<file path="src/rtl/mux_scan_sampler.sv">
// Scan sequencer for a 4:1 mux: steps the select, settles, samples, and
// hands the 4-bit word downstream. Optional MUX_SCAN_PARITY_EN adds word_parity.
module mux_scan_sampler #(
    parameter int SETTLE_CYCLES = 1
) (
    input  logic       clk,
    input  logic       rst_n,
    input  logic       start,
    output logic [1:0] sel,
    input  logic       mux_out,
    output logic [3:0] word,
    output logic       word_valid,
    input  logic       word_ready,
    output logic       busy
`ifdef MUX_SCAN_PARITY_EN
    ,
    output logic       word_parity
`endif
);

    typedef enum logic [1:0] {IDLE, SCAN, HOLD} state_t;

    localparam logic [3:0] SETTLE = 4'(SETTLE_CYCLES);

    state_t     state_q, state_d;
    logic [1:0] ch_q, ch_d;
    logic [3:0] cnt_q, cnt_d;
    logic [1:0] sel_q, sel_d;
    logic [3:0] word_q, word_d;
    logic       valid_q, valid_d;
    logic       busy_q, busy_d;
`ifdef MUX_SCAN_PARITY_EN
    logic       parity_q, parity_d;
`endif

    always_ff @(posedge clk or negedge rst_n) begin
        if (!rst_n) begin
            state_q  <= IDLE;
            ch_q     <= 2'd0;
            cnt_q    <= 4'd0;
            sel_q    <= 2'd0;
            word_q   <= 4'h0;
            valid_q  <= 1'b0;
            busy_q   <= 1'b0;
`ifdef MUX_SCAN_PARITY_EN
            parity_q <= 1'b0;
`endif
        end else begin
            state_q  <= state_d;
            ch_q     <= ch_d;
            cnt_q    <= cnt_d;
            sel_q    <= sel_d;
            word_q   <= word_d;
            valid_q  <= valid_d;
            busy_q   <= busy_d;
`ifdef MUX_SCAN_PARITY_EN
            parity_q <= parity_d;
`endif
        end
    end

    always_comb begin
        state_d  = state_q;
        ch_d     = ch_q;
        cnt_d    = cnt_q;
        sel_d    = sel_q;
        word_d   = word_q;
        valid_d  = valid_q;
        busy_d   = busy_q;
`ifdef MUX_SCAN_PARITY_EN
        parity_d = parity_q;
`endif
        case (state_q)
            IDLE: begin
                if (start) begin
                    state_d = SCAN;
                    ch_d    = 2'd0;
                    cnt_d   = 4'd0;
                    sel_d   = 2'd0;
                    busy_d  = 1'b1;
                end
            end
            SCAN: begin
                if (cnt_q == SETTLE) begin
                    // Last settle cycle of this channel: capture and advance.
                    word_d[ch_q] = mux_out;
                    cnt_d        = 4'd0;
                    if (ch_q == 2'd3) begin
                        state_d = HOLD;
                        valid_d = 1'b1;
                        sel_d   = 2'd0;
`ifdef MUX_SCAN_PARITY_EN
                        parity_d = ^word_d;
`endif
                    end else begin
                        ch_d  = ch_q + 2'd1;
                        sel_d = ch_q + 2'd1;
                    end
                end else begin
                    cnt_d = cnt_q + 4'd1;
                end
            end
            HOLD: begin
                if (word_ready) begin
                    valid_d = 1'b0;
                    if (start) begin
                        // Back-to-back scan skips IDLE; busy stays high.
                        state_d = SCAN;
                        ch_d    = 2'd0;
                        cnt_d   = 4'd0;
                        sel_d   = 2'd0;
                    end else begin
                        state_d = IDLE;
                        busy_d  = 1'b0;
                    end
                end
            end
            default: begin
                state_d = IDLE;
                busy_d  = 1'b0;
                valid_d = 1'b0;
                sel_d   = 2'd0;
            end
        endcase
    end

    assign sel        = sel_q;
    assign word       = word_q;
    assign word_valid = valid_q;
    assign busy       = busy_q;
`ifdef MUX_SCAN_PARITY_EN
    assign word_parity = parity_q;
`endif

endmodule
</file>
<file path="config.mk">
export PLATFORM = ihp-sg13g2
export DESIGN_NAME = mux_scan_sampler
export DESIGN_NICKNAME = d
export VERILOG_FILES = /design/src/rtl/mux_scan_sampler.sv
export SDC_FILE = /design/constraint.sdc
export NUM_CORES = 1
export LEC_CHECK = 0
export BUFFER_PORTS_ARGS = -buffer_cell sg13g2_buf_2
export CAP_MARGIN = 20
export CORE_AREA = 20 20 83 86
export CTS_BUF_LIST = sg13g2_buf_4 sg13g2_buf_8
export DETAILED_ROUTE_END_ITERATION = 8
export DIE_AREA = 0 0 103 106
export HOLD_SLACK_MARGIN = 0.08
export PLACE_DENSITY = 0.7
export SETUP_SLACK_MARGIN = 0.5
export SYNTH_ARGS = -nofsm -noshare
export SYNTH_HDL_FRONTEND = slang
export SYNTH_SLANG_ARGS = --single-unit
export TNS_END_PERCENT = 100
</file>
<file path="constraint.sdc">
create_clock -name clk -period 0.8 [get_ports clk]
set_input_delay 0 -clock clk [delete_from_list [all_inputs] [get_ports clk]]
set_output_delay 0 -clock clk [all_outputs]
set_load 0.03 [all_outputs]
</file>
==> impl_metrics.toml, run 1 <==
[clock_network]
worst_setup_hold_path_clk_slew_ns = 0.04
root_buffer = "sg13g2_buf_4"
htree_depth = 2
clock-sinks = 16
ctsLongestPathBuffers = 2
clock_tree_from_tritoncts = "done"
clk-insertion-delay-late_ns = 0.18
cts_made_buffers = 5

[sta]
finalWorstSetupSlack_ns = -0.0583
grt_setup_unrepaired = "true"
timing_worst_slew_pin_value_ns = 0.167
fin_crit_sh = 1.07
drv_slew = 0
post-route-min-period_ns = 0.858
fin_worst_skew_ns = 0.00531
hold_violation_count_in_the_final_report = 0
setup_violations = 11
achievable-frequency_mhz = 1170
max-slew-margin-rel = 0.933
max_fanout_violation_count = 0

[pwr]
cell_internal_power_w = 0.00293
clkPwrFrac = 0.103
pwr-share-comb = 0.469
sw_pwr_w = 0.00132
p_leak_nw = 115
share_seq_of_total_power = 0.428
power.density_cell_area_nw_per_um2 = 1890
worst_ir_drop_vdd_v = 0.0151
switching_share = 0.311

[floorplan]
tapCellCount = 0
top_level_ports = 13
start_util = 0.426
num_rows = 16
placeable_core_region_sq_um = 3770
dieWidth_um = 103
fp.dieH_um = 106
die_area_sq_um = 10900

[worst_setup_path]
source_of_the_worst_register_to_register_timing_path = "state_q[1]$_DFFE_PN0P_"
reg2reg_to = "word[2]$_DFFE_PN0P_"
reg2reg_slack_ns = -0.06
worst-endpoint-arrival_ns = 0.93
crit_path_top_delay_cell = "sg13g2_dfrbpq_2"
worstPathCellList = "buf_2 -> nor2b_2 -> buf_1 -> nand4_1 -> mux2_1"
worst_setup_path_category = "reg -> reg"
reg2regPathDepth = 5
critPathRequiredTime_ns = 0.87
worst_setup_path_end_kind = "flop"
worst_path_largest_cell_delay_ns = 0.19
timing.critical_path.fanout_max = 5
worstSetupStartpointType = "flop"

[logic_synthesis]
avgSynthCellArea_sq_um = 17.1
synth.top_cells.by_area = "sg13g2_dfrbpq_1 (49%), sg13g2_mux2_1 (4.5%), sg13g2_a21oi_1 (4.0%)"
ys_ff_latch = 16
synthMostInstantiatedCell = "sg13g2_dfrbpq_1"
cell_type_with_the_highest_aggregate_area_in_the_netlist = "sg13g2_dfrbpq_1"
yosys-top-cells-count = "sg13g2_dfrbpq_1 (16), sg13g2_inv_1 (8), sg13g2_a21oi_1 (7), sg13g2_nand2b_1 (7)"
seq_area_frac_synth = 0.488
post_synthesis_instance_total = 94
synth_top_area_frac = 0.488
synth.yosys.warnings = 1
synth_top_flop_cell = "sg13g2_dfrbpq_1"
postSynthNetCount = 99
synth.distinct_cells = 27
synth.cell_area_sq_um = 1610

[drt]
dr.pass1.iters = 4
routed_length_on_metal3_mm = 1.43
detail-route-antenna-nets = 0
via_per_inst = 5.98
metal2Wirelength_mm = 1.80
drt-wirelength-per-cell_um = 23.7
drcViolationCount = 0
route.vias.total = 837
drt-total-wl_mm = 3.32
detailedRoute.firstIterationViolations = 78
metal4RoutedLength_um = 79

[cells_and_area]
final_cell_count_no_fill = 140
drive_above_1_share = 0.443
antenna_cells = 0
post-route-util = 0.596
fin_nets = 144
area_growth_pct = 39.8

[run]
max-cap-violations = 0

[grt]
largest_net_degree_at_the_start_of_global_routing = 9
overflow = 0
first_pass_grt_wire_length_mm = 5.24
grt_antenna_before_repair = 0
via_count_of_the_first_global_routing_pass = 830
grt_use_total = 0.0447

[place]
count_of_port_buffers_added_during_placement = 12
hpwlAfterDp_mm = 2.14
dp_cells = 116
gp_congestion = 0.510

[outcome]
violated_checks = "negative setup slack"
status = "finished with violations"

[worst_hold_path]
timing.hold.worst.class = "in -> async"
routing by layer:
metal	track usage	part of all wire	vias to the layer above
Metal4	0	0.024	0
Metal2	0.121	0.54	386
Metal5	0	0	-
Metal1	-	-	433
Metal3	0.0662	0.43	18
power by group through the flow:
stage	registers, W	logic [W]	clock network, W
after floorplan	0.00191	0.000943	0
after global placement	0.00176	0.00138	0
after detailed placement	0.00177	0.00140	0
after CTS	0.00182	0.00186	0.000451
after global routing	0.00185	0.00213	0.000483
final	0.00182	0.00199	0.000437
critical path: cells and delay by family (launching register included):
family,cells,cell delay [ns]
buffers and inverters,2,0.18
DFF,1,0.19
muxes,1,0.16
and+or+nand+nor,2,0.22
stage by stage:
| step | area, sq um | hold WS (ns) | setup WS (ns) | TNS, ns | power [W] |
|---|---|---|---|---|---|
| 2_1_floorplan | 1680 | 0.0970 | -0.0162 | -0.0162 | 0.00286 |
| 3_3_place_gp | 1810 | 0.204 | -0.0484 | -0.212 | 0.00315 |
| 3_5_place_dp | 1810 | 0.205 | -0.0428 | -0.224 | 0.00317 |
| 4_1_cts | 2200 | 0.0148 | -0.0249 | -0.106 | 0.00413 |
| 5_1_grt | 2250 | 0.00939 | -0.0995 | -0.972 | 0.00447 |
| 6_report | 2250 | 0.0191 | -0.0583 | -0.425 | 0.00425 |
repair_timing:
item,4_1_cts,5_1_grt
pin swaps,13,7
setup endpoints to repair,32,24
setup buffers,11,5
hold endpoints to repair,8,8
gates resized for setup,38,7
worst max-delay path by stage:
stage                           startpoint             endpoint
finish              state_q[1]$_DFFE_PN0P_  word[2]$_DFFE_PN0P_
floorplan             cnt_q[1]$_DFFE_PN0P_  word[3]$_DFFE_PN0P_
global placement    state_q[0]$_DFFE_PN0P_   sel[0]$_DFFE_PN0P_
CTS                   cnt_q[3]$_DFFE_PN0P_  word[0]$_DFFE_PN0P_
detailed placement  state_q[1]$_DFFE_PN0P_   sel[0]$_DFFE_PN0P_
global route          cnt_q[0]$_DFFE_PN0P_   sel[0]$_DFFE_PN0P_
registers in the layout, indices dropped and copies added, names as in the netlist:
name and cells:
cnt_q 4, busy 1, word_valid 1, sel 2
state_q 2, ch_q 2, word 4
logic make-up (layout without fill, tap and decap cells):
| logic type | count (synthesis) | after routing | synth area share |
|---|---|---|---|
| and+or+nand+nor | 40 | 40 | 0.258 |
| xor gates and xnor gates | 1 | 1 | 0.00903 |
| muxes | 4 | 4 | 0.0451 |
| buffers and inverters | 13 | 59 | 0.0677 |
| DFF | 16 | 16 | 0.488 |
| AOI/OAI and AO/OA | 20 | 20 | 0.132 |
placed cells by master, fill, tap and decap left out, drive strengths merged, types with 3 or more instances in the layout:
cell	synthesis	layout
inv	8	11
nand2	3	3
nand3	3	3
buf	5	48
nor2	6	6
o21ai	5	5
nand3b	3	3
nor2b	3	3
a21o	3	3
nand2b	9	9
nand4	4	4
a221oi	3	3
dfrbpq	16	16
mux2	4	4
nor4	4	4
a21oi	7	7
final cells by class:
type,count,area (sq um)
Timing Repair Buffer,43,539
Clock inverter,3,16.3
Clock buffer,5,72.6
Sequential cell,16,807
Inverter,8,43.5
Multi-Input combinational cell,65,769
Fill cell,190,1530
(Power assumes the default switching activity.)
==> inputs of run 2 (changes only) <==
- MAX_ROUTING_LAYER: unset -> Metal4
- PLACE_DENSITY: 0.7 -> 0.67
- clock period: 0.8 -> 0.95 ns (I/O delays scaled with it)
==> impl_metrics.toml, run 2 (synthesis results as in run 1) <==
[worst_setup_path]
timing.critical_path.max_delay_family = "simple AND/OR/NAND/NOR gates"
timing.critical_path.fanout_max = 5
critPathBufInv = 1
worst_setup_path_end_kind = "flop"
critPathRequiredTime_ns = 1.01
worst_setup_path_category = "reg -> reg"
worstSetupStartpointType = "flop"
worstPathCellList = "nand2b_2 -> nor4_2 -> buf_1 -> a21o_1"
crit_path_top_delay_cell = "sg13g2_dfrbpq_2"
worst_path_largest_cell_delay_ns = 0.20
worst-endpoint-arrival_ns = 0.93

[cells_and_area]
mostFrequentLayoutCell = "sg13g2_buf_1"
drive_above_1_share = 0.387
post-route-util = 0.595
filler_cell_count = 197
leading_cell_types_in_the_layout_fill_and_taps_excluded = "sg13g2_buf_1 (23), sg13g2_dfrbpq_2 (15), sg13g2_inv_1 (11), sg13g2_buf_2 (11), sg13g2_buf_8 (9)"
fin_nets = 146
antenna_cells = 0
area_growth_pct = 39.7

[clock_network]
ctsLongestPathBuffers = 2
root_buffer = "sg13g2_buf_4"
clk-insertion-delay-late_ns = 0.18
clock_tree_from_tritoncts = "done"
htree_depth = 2
worst_setup_hold_path_clk_slew_ns = 0.04
cts.hold.buffers_added = 1
clock-sinks = 16
cts_made_buffers = 5

[floorplan]
tapCellCount = 0
placeable_core_region_sq_um = 3770
fp.dieH_um = 106
num_rows = 16
die_area_sq_um = 10900
start_util = 0.426
top_level_ports = 13
dieWidth_um = 103

[run]
max-cap-violations = 0

[drt]
routed_length_on_metal3_mm = 1.40
drt-wirelength-per-cell_um = 23.5
dr.pass1.iters = 4
route.vias.total = 893
detail-route-antenna-nets = 0
drcViolationCount = 0
metal4RoutedLength_um = 151
detailedRoute.firstIterationViolations = 57
via_per_inst = 6.29
metal2Wirelength_mm = 1.79
drt-total-wl_mm = 3.34

[sta]
achievable-frequency_mhz = 1160
max_fanout_violation_count = 0
fin_worst_skew_ns = 0.00674
drv_slew = 0
totalNegativeSetupSlack_ns = 0
grt_setup_unrepaired = "true"
setup_violations = 0
timing_worst_slew_pin_value_ns = 0.221
finalWorstSetupSlack_ns = 0.0857
hold_violation_count_in_the_final_report = 0
max-slew-margin-rel = 0.912
fin_crit_sh = 0.910
post-route-min-period_ns = 0.864

[place]
count_of_port_buffers_added_during_placement = 12
hpwlAfterDp_mm = 2.10
gp_congestion = 0.615
detailedPlace.worstSlack_ns = 0.0880

[grt]
via_count_of_the_first_global_routing_pass = 876
overflow = 0
grt_use_total = 0.0633
largest_net_degree_at_the_start_of_global_routing = 9
grt_antenna_before_repair = 0
first_pass_grt_wire_length_mm = 5.28

[outcome]
status = "completed"

[pwr]
worst_ir_drop_vdd_v = 0.00983
power.density_cell_area_nw_per_um2 = 1580
p_leak_nw = 114

[worst_hold_path]
timing.hold.worst.class = "in -> reg"
-- run 2: changes by cell type in the layout (fill, tap and decap cells not counted), sizes merged --
cell / previous run / this run
buf: 48 / 49
dlygate4sd3: 0 / 1
-- run 2: worst register-to-register path, stage delays in order, from the launching register on --
cell             delay (ns)
sg13g2_dfrbpq_2        0.20
sg13g2_nand2b_2        0.16
sg13g2_nor4_2          0.19
sg13g2_buf_1           0.12
sg13g2_a21o_1          0.08
-- run 2: stage by stage --
step | hold WS, ns | total power [W] | instance area [sq um] | instances
final | 0.0338 | 0.00354 | 2250 | 142
after global routing | 0.0245 | 0.00372 | 2250 | 142
after CTS | 0.0223 | 0.00344 | 2190 | 137
after detailed placement | 0.174 | 0.00259 | 1740 | 109
after global placement | 0.172 | 0.00256 | 1740 | 109
after floorplan | 0.0970 | 0.00240 | 1680 | 94
-- run 2: power by group --
part	switching, W	internal, W
clock	0.000165	0.000202
combinational	0.000747	0.000855
sequential	0.000197	0.00138
-- run 2: final timing paths --
kind                                         from                endpoint  slack, ns  cells past startpoint
max                          cnt_q[1]$_DFFE_PN0P_  state_q[1]$_DFFE_PN0P_       0.09                      4
min reg2reg                word_valid$_DFFE_PN0P_  word_valid$_DFFE_PN0P_       0.33                      1
max in group asynchronous                   rst_n  state_q[1]$_DFFE_PN0P_       0.57                      2
max reg2reg                  cnt_q[1]$_DFFE_PN0P_  state_q[1]$_DFFE_PN0P_       0.09                      4
min in group asynchronous                   rst_n      sel[1]$_DFFE_PN0P_       0.23                      2
min                                       mux_out     word[2]$_DFFE_PN0P_       0.03                      2
-- run 2: cell type report --
type / instances / area (sq um) / share of cell area
sequential: 16 / 811 / 0.361
multi-input combinational: 65 / 762 / 0.339
timing repair buffer: 45 / 541 / 0.241
clock buffer: 5 / 72.6 / 0.0323
inverter: 8 / 43.5 / 0.0194
clock inverter: 3 / 16.3 / 0.00727
-- run 2: repair_timing --
action                                  CTS  global route
hold endpoints to repair                  6             4
endpoints found under the setup margin   24            24
gates resized for setup                  35             6
setup buffers                            19             5
pin swaps                                10            11
-- run 2: metal layers --
metal   vias to the layer above  GRT usage  share of wire
Metal5                        -          -              0
Metal4                        0          0          0.045
Metal3                       44     0.0698           0.42
Metal2                      412      0.118           0.54
Metal1                      437          -              -
==> inputs of run 3 (changes only) <==
--- a/config.mk
+++ b/config.mk
@@ -16,2 +16,3 @@
 export PLACE_DENSITY = 0.67
+export RECOVER_POWER = 25
 export SETUP_SLACK_MARGIN = 0.5
==> constraint.sdc (replaced) <==
create_clock -name clk -period 0.95 [get_ports clk]
set_input_delay 0.1425 -clock clk [delete_from_list [all_inputs] [get_ports clk]]
set_output_delay 0.1425 -clock clk [all_outputs]
set_load 0.03 [all_outputs]
==> impl_metrics.toml, run 3 (synthesis results as in run 1) <==
[outcome]
status = "completed"

[sta]
fin_crit_sh = 0.906
max-slew-margin-rel = 0.911
max_fanout_violation_count = 0
finalWorstSetupSlack_ns = 0.0896
setup_violations = 0
achievable-frequency_mhz = 1160
fin_worst_skew_ns = 0.00654
post-route-min-period_ns = 0.860
timing_worst_slew_pin_value_ns = 0.223
drv_slew = 0
hold_violation_count_in_the_final_report = 0
totalNegativeSetupSlack_ns = 0
grt_setup_unrepaired = "true"

[pwr]
worst_ir_drop_vdd_v = 0.0114
power.density_cell_area_nw_per_um2 = 1580
p_leak_nw = 113

[floorplan]
die_area_sq_um = 10900
start_util = 0.426
tapCellCount = 0
dieWidth_um = 103
fp.dieH_um = 106
placeable_core_region_sq_um = 3770
num_rows = 16
top_level_ports = 13

[drt]
detailedRoute.firstIterationViolations = 61
route.vias.total = 917
drcViolationCount = 0
drt-total-wl_mm = 3.41
dr.pass1.iters = 4
detail-route-antenna-nets = 0
via_per_inst = 6.20
drt-wirelength-per-cell_um = 23.0

[clock_network]
cts_made_buffers = 5
cts.hold.buffers_added = 0
ctsLongestPathBuffers = 2
htree_depth = 2
worst_setup_hold_path_clk_slew_ns = 0.04
clock_tree_from_tritoncts = "done"
clk-insertion-delay-late_ns = 0.19
root_buffer = "sg13g2_buf_4"
clock-sinks = 16

[worst_setup_path]
reg2regPathDepth = 4
worstPathCellList = "nand2b_2 -> nor4_2 -> buf_1 -> a21o_1"
path_depth = 4
crit_path_top_delay_cell = "sg13g2_dfrbpq_2"
timing.critical_path.fanout_max = 5
worst_setup_path_category = "reg -> reg"
worst_path_largest_cell_delay_ns = 0.20
worst_setup_path_end_kind = "flop"
critPathBufInv = 1
worstSetupStartpointType = "flop"
worst-endpoint-arrival_ns = 0.93
critPathRequiredTime_ns = 1.02
timing.critical_path.max_delay_family = "simple AND/OR/NAND/NOR gates"

[cells_and_area]
fin_nets = 152
leading_cell_types_in_the_layout_fill_and_taps_excluded = "sg13g2_buf_1 (30), sg13g2_dfrbpq_2 (15), sg13g2_inv_1 (11)"
ff_latch_area_sq_um = 811
antenna_cells = 0
mostFrequentLayoutCell = "sg13g2_buf_1"
multiInputGateArea_sq_um = 762
drive_above_1_share = 0.372
filler_cell_count = 190
area_growth_pct = 42.2

[grt]
via_count_of_the_first_global_routing_pass = 892
first_pass_grt_wire_length_mm = 5.32
grt_antenna_before_repair = 0
overflow = 0
largest_net_degree_at_the_start_of_global_routing = 9
grt_use_total = 0.0643

[place]
count_of_port_buffers_added_during_placement = 12
hpwlAfterDp_mm = 2.10
detailedPlace.worstSlack_ns = 0.0880
gp_congestion = 0.615

[worst_hold_path]
timing.hold.worst.class = "in -> async"

[run]
max-cap-violations = 0
## run 3: changes by cell type in the layout (fill, tap and decap cells not counted), sizes merged
cell / before / now
buf: 49 / 56
dlygate4sd3: 1 / 0
## run 3: per-layer routing
layer / vias up / part of all wire / global-route usage / routed length [um]
Metal1: 449 / - / - / -
Metal2: 417 / 0.53 / 0.120 / 1790
Metal3: 51 / 0.42 / 0.0708 / 1440
Metal4: 0 / 0.051 / 0 / 174
Metal5: - / 0 / - / 0
## run 3: area by class of cell
| type | instances | area share |
|---|---|---|
| flip-flops and latches | 16 | 0.355 |
| clock inverters | 3 | 0.00714 |
| repair buffers | 51 | 0.254 |
| clock buffers | 5 | 0.0317 |
| multi-input cells | 65 | 0.333 |
| inverters | 8 | 0.0190 |
## run 3: report_power, final
| part | total (W) | internal [W] | switching (W) |
|---|---|---|---|
| registers | 0.00157 | 0.00137 | 0.000191 |
| logic | 0.00168 | 0.000905 | 0.000772 |
| clock network | 0.000375 | 0.000203 | 0.000172 |
## run 3: timing repair
action / 4_1_cts / 5_1_grt
setup buffers: 24 / 7
resized for setup: 35 / 6
hold endpoints to repair: 0 / 0
pin swaps: 10 / 11
setup endpoints to repair: 24 / 24
## run 3: through the flow
| stage | hold slack [ns] | power, W | instances | instance area (sq um) | utilization |
|---|---|---|---|---|---|
| 2_1_floorplan | 0.240 | 0.00240 | 94 | 1680 | - |
| 6_report | 0.147 | 0.00362 | 148 | 2290 | 0.606 |
| 5_1_grt | 0.151 | 0.00380 | 148 | 2290 | 0.606 |
| 4_1_cts | 0.125 | 0.00348 | 141 | 2210 | 0.587 |
| 3_5_place_dp | 0.299 | 0.00259 | 109 | 1740 | 0.461 |
| 3_3_place_gp | 0.299 | 0.00256 | 109 | 1740 | 0.461 |
## run 3: final timing paths
kind | slack (ns) | from | end
setup / recovery | 0.09 | cnt_q[1]$_DFFE_PN0P_ | state_q[1]$_DFFE_PN0P_
hold / removal | 0.15 | rst_n | state_q[1]$_DFFE_PN0P_
setup reg to reg | 0.09 | cnt_q[1]$_DFFE_PN0P_ | state_q[1]$_DFFE_PN0P_
hold reg to reg | 0.33 | busy$_DFFE_PN0P_ | busy$_DFFE_PN0P_
max in group asynchronous | 0.52 | rst_n | word_valid$_DFFE_PN0P_
min in group clk | 0.17 | mux_out | word[2]$_DFFE_PN0P_
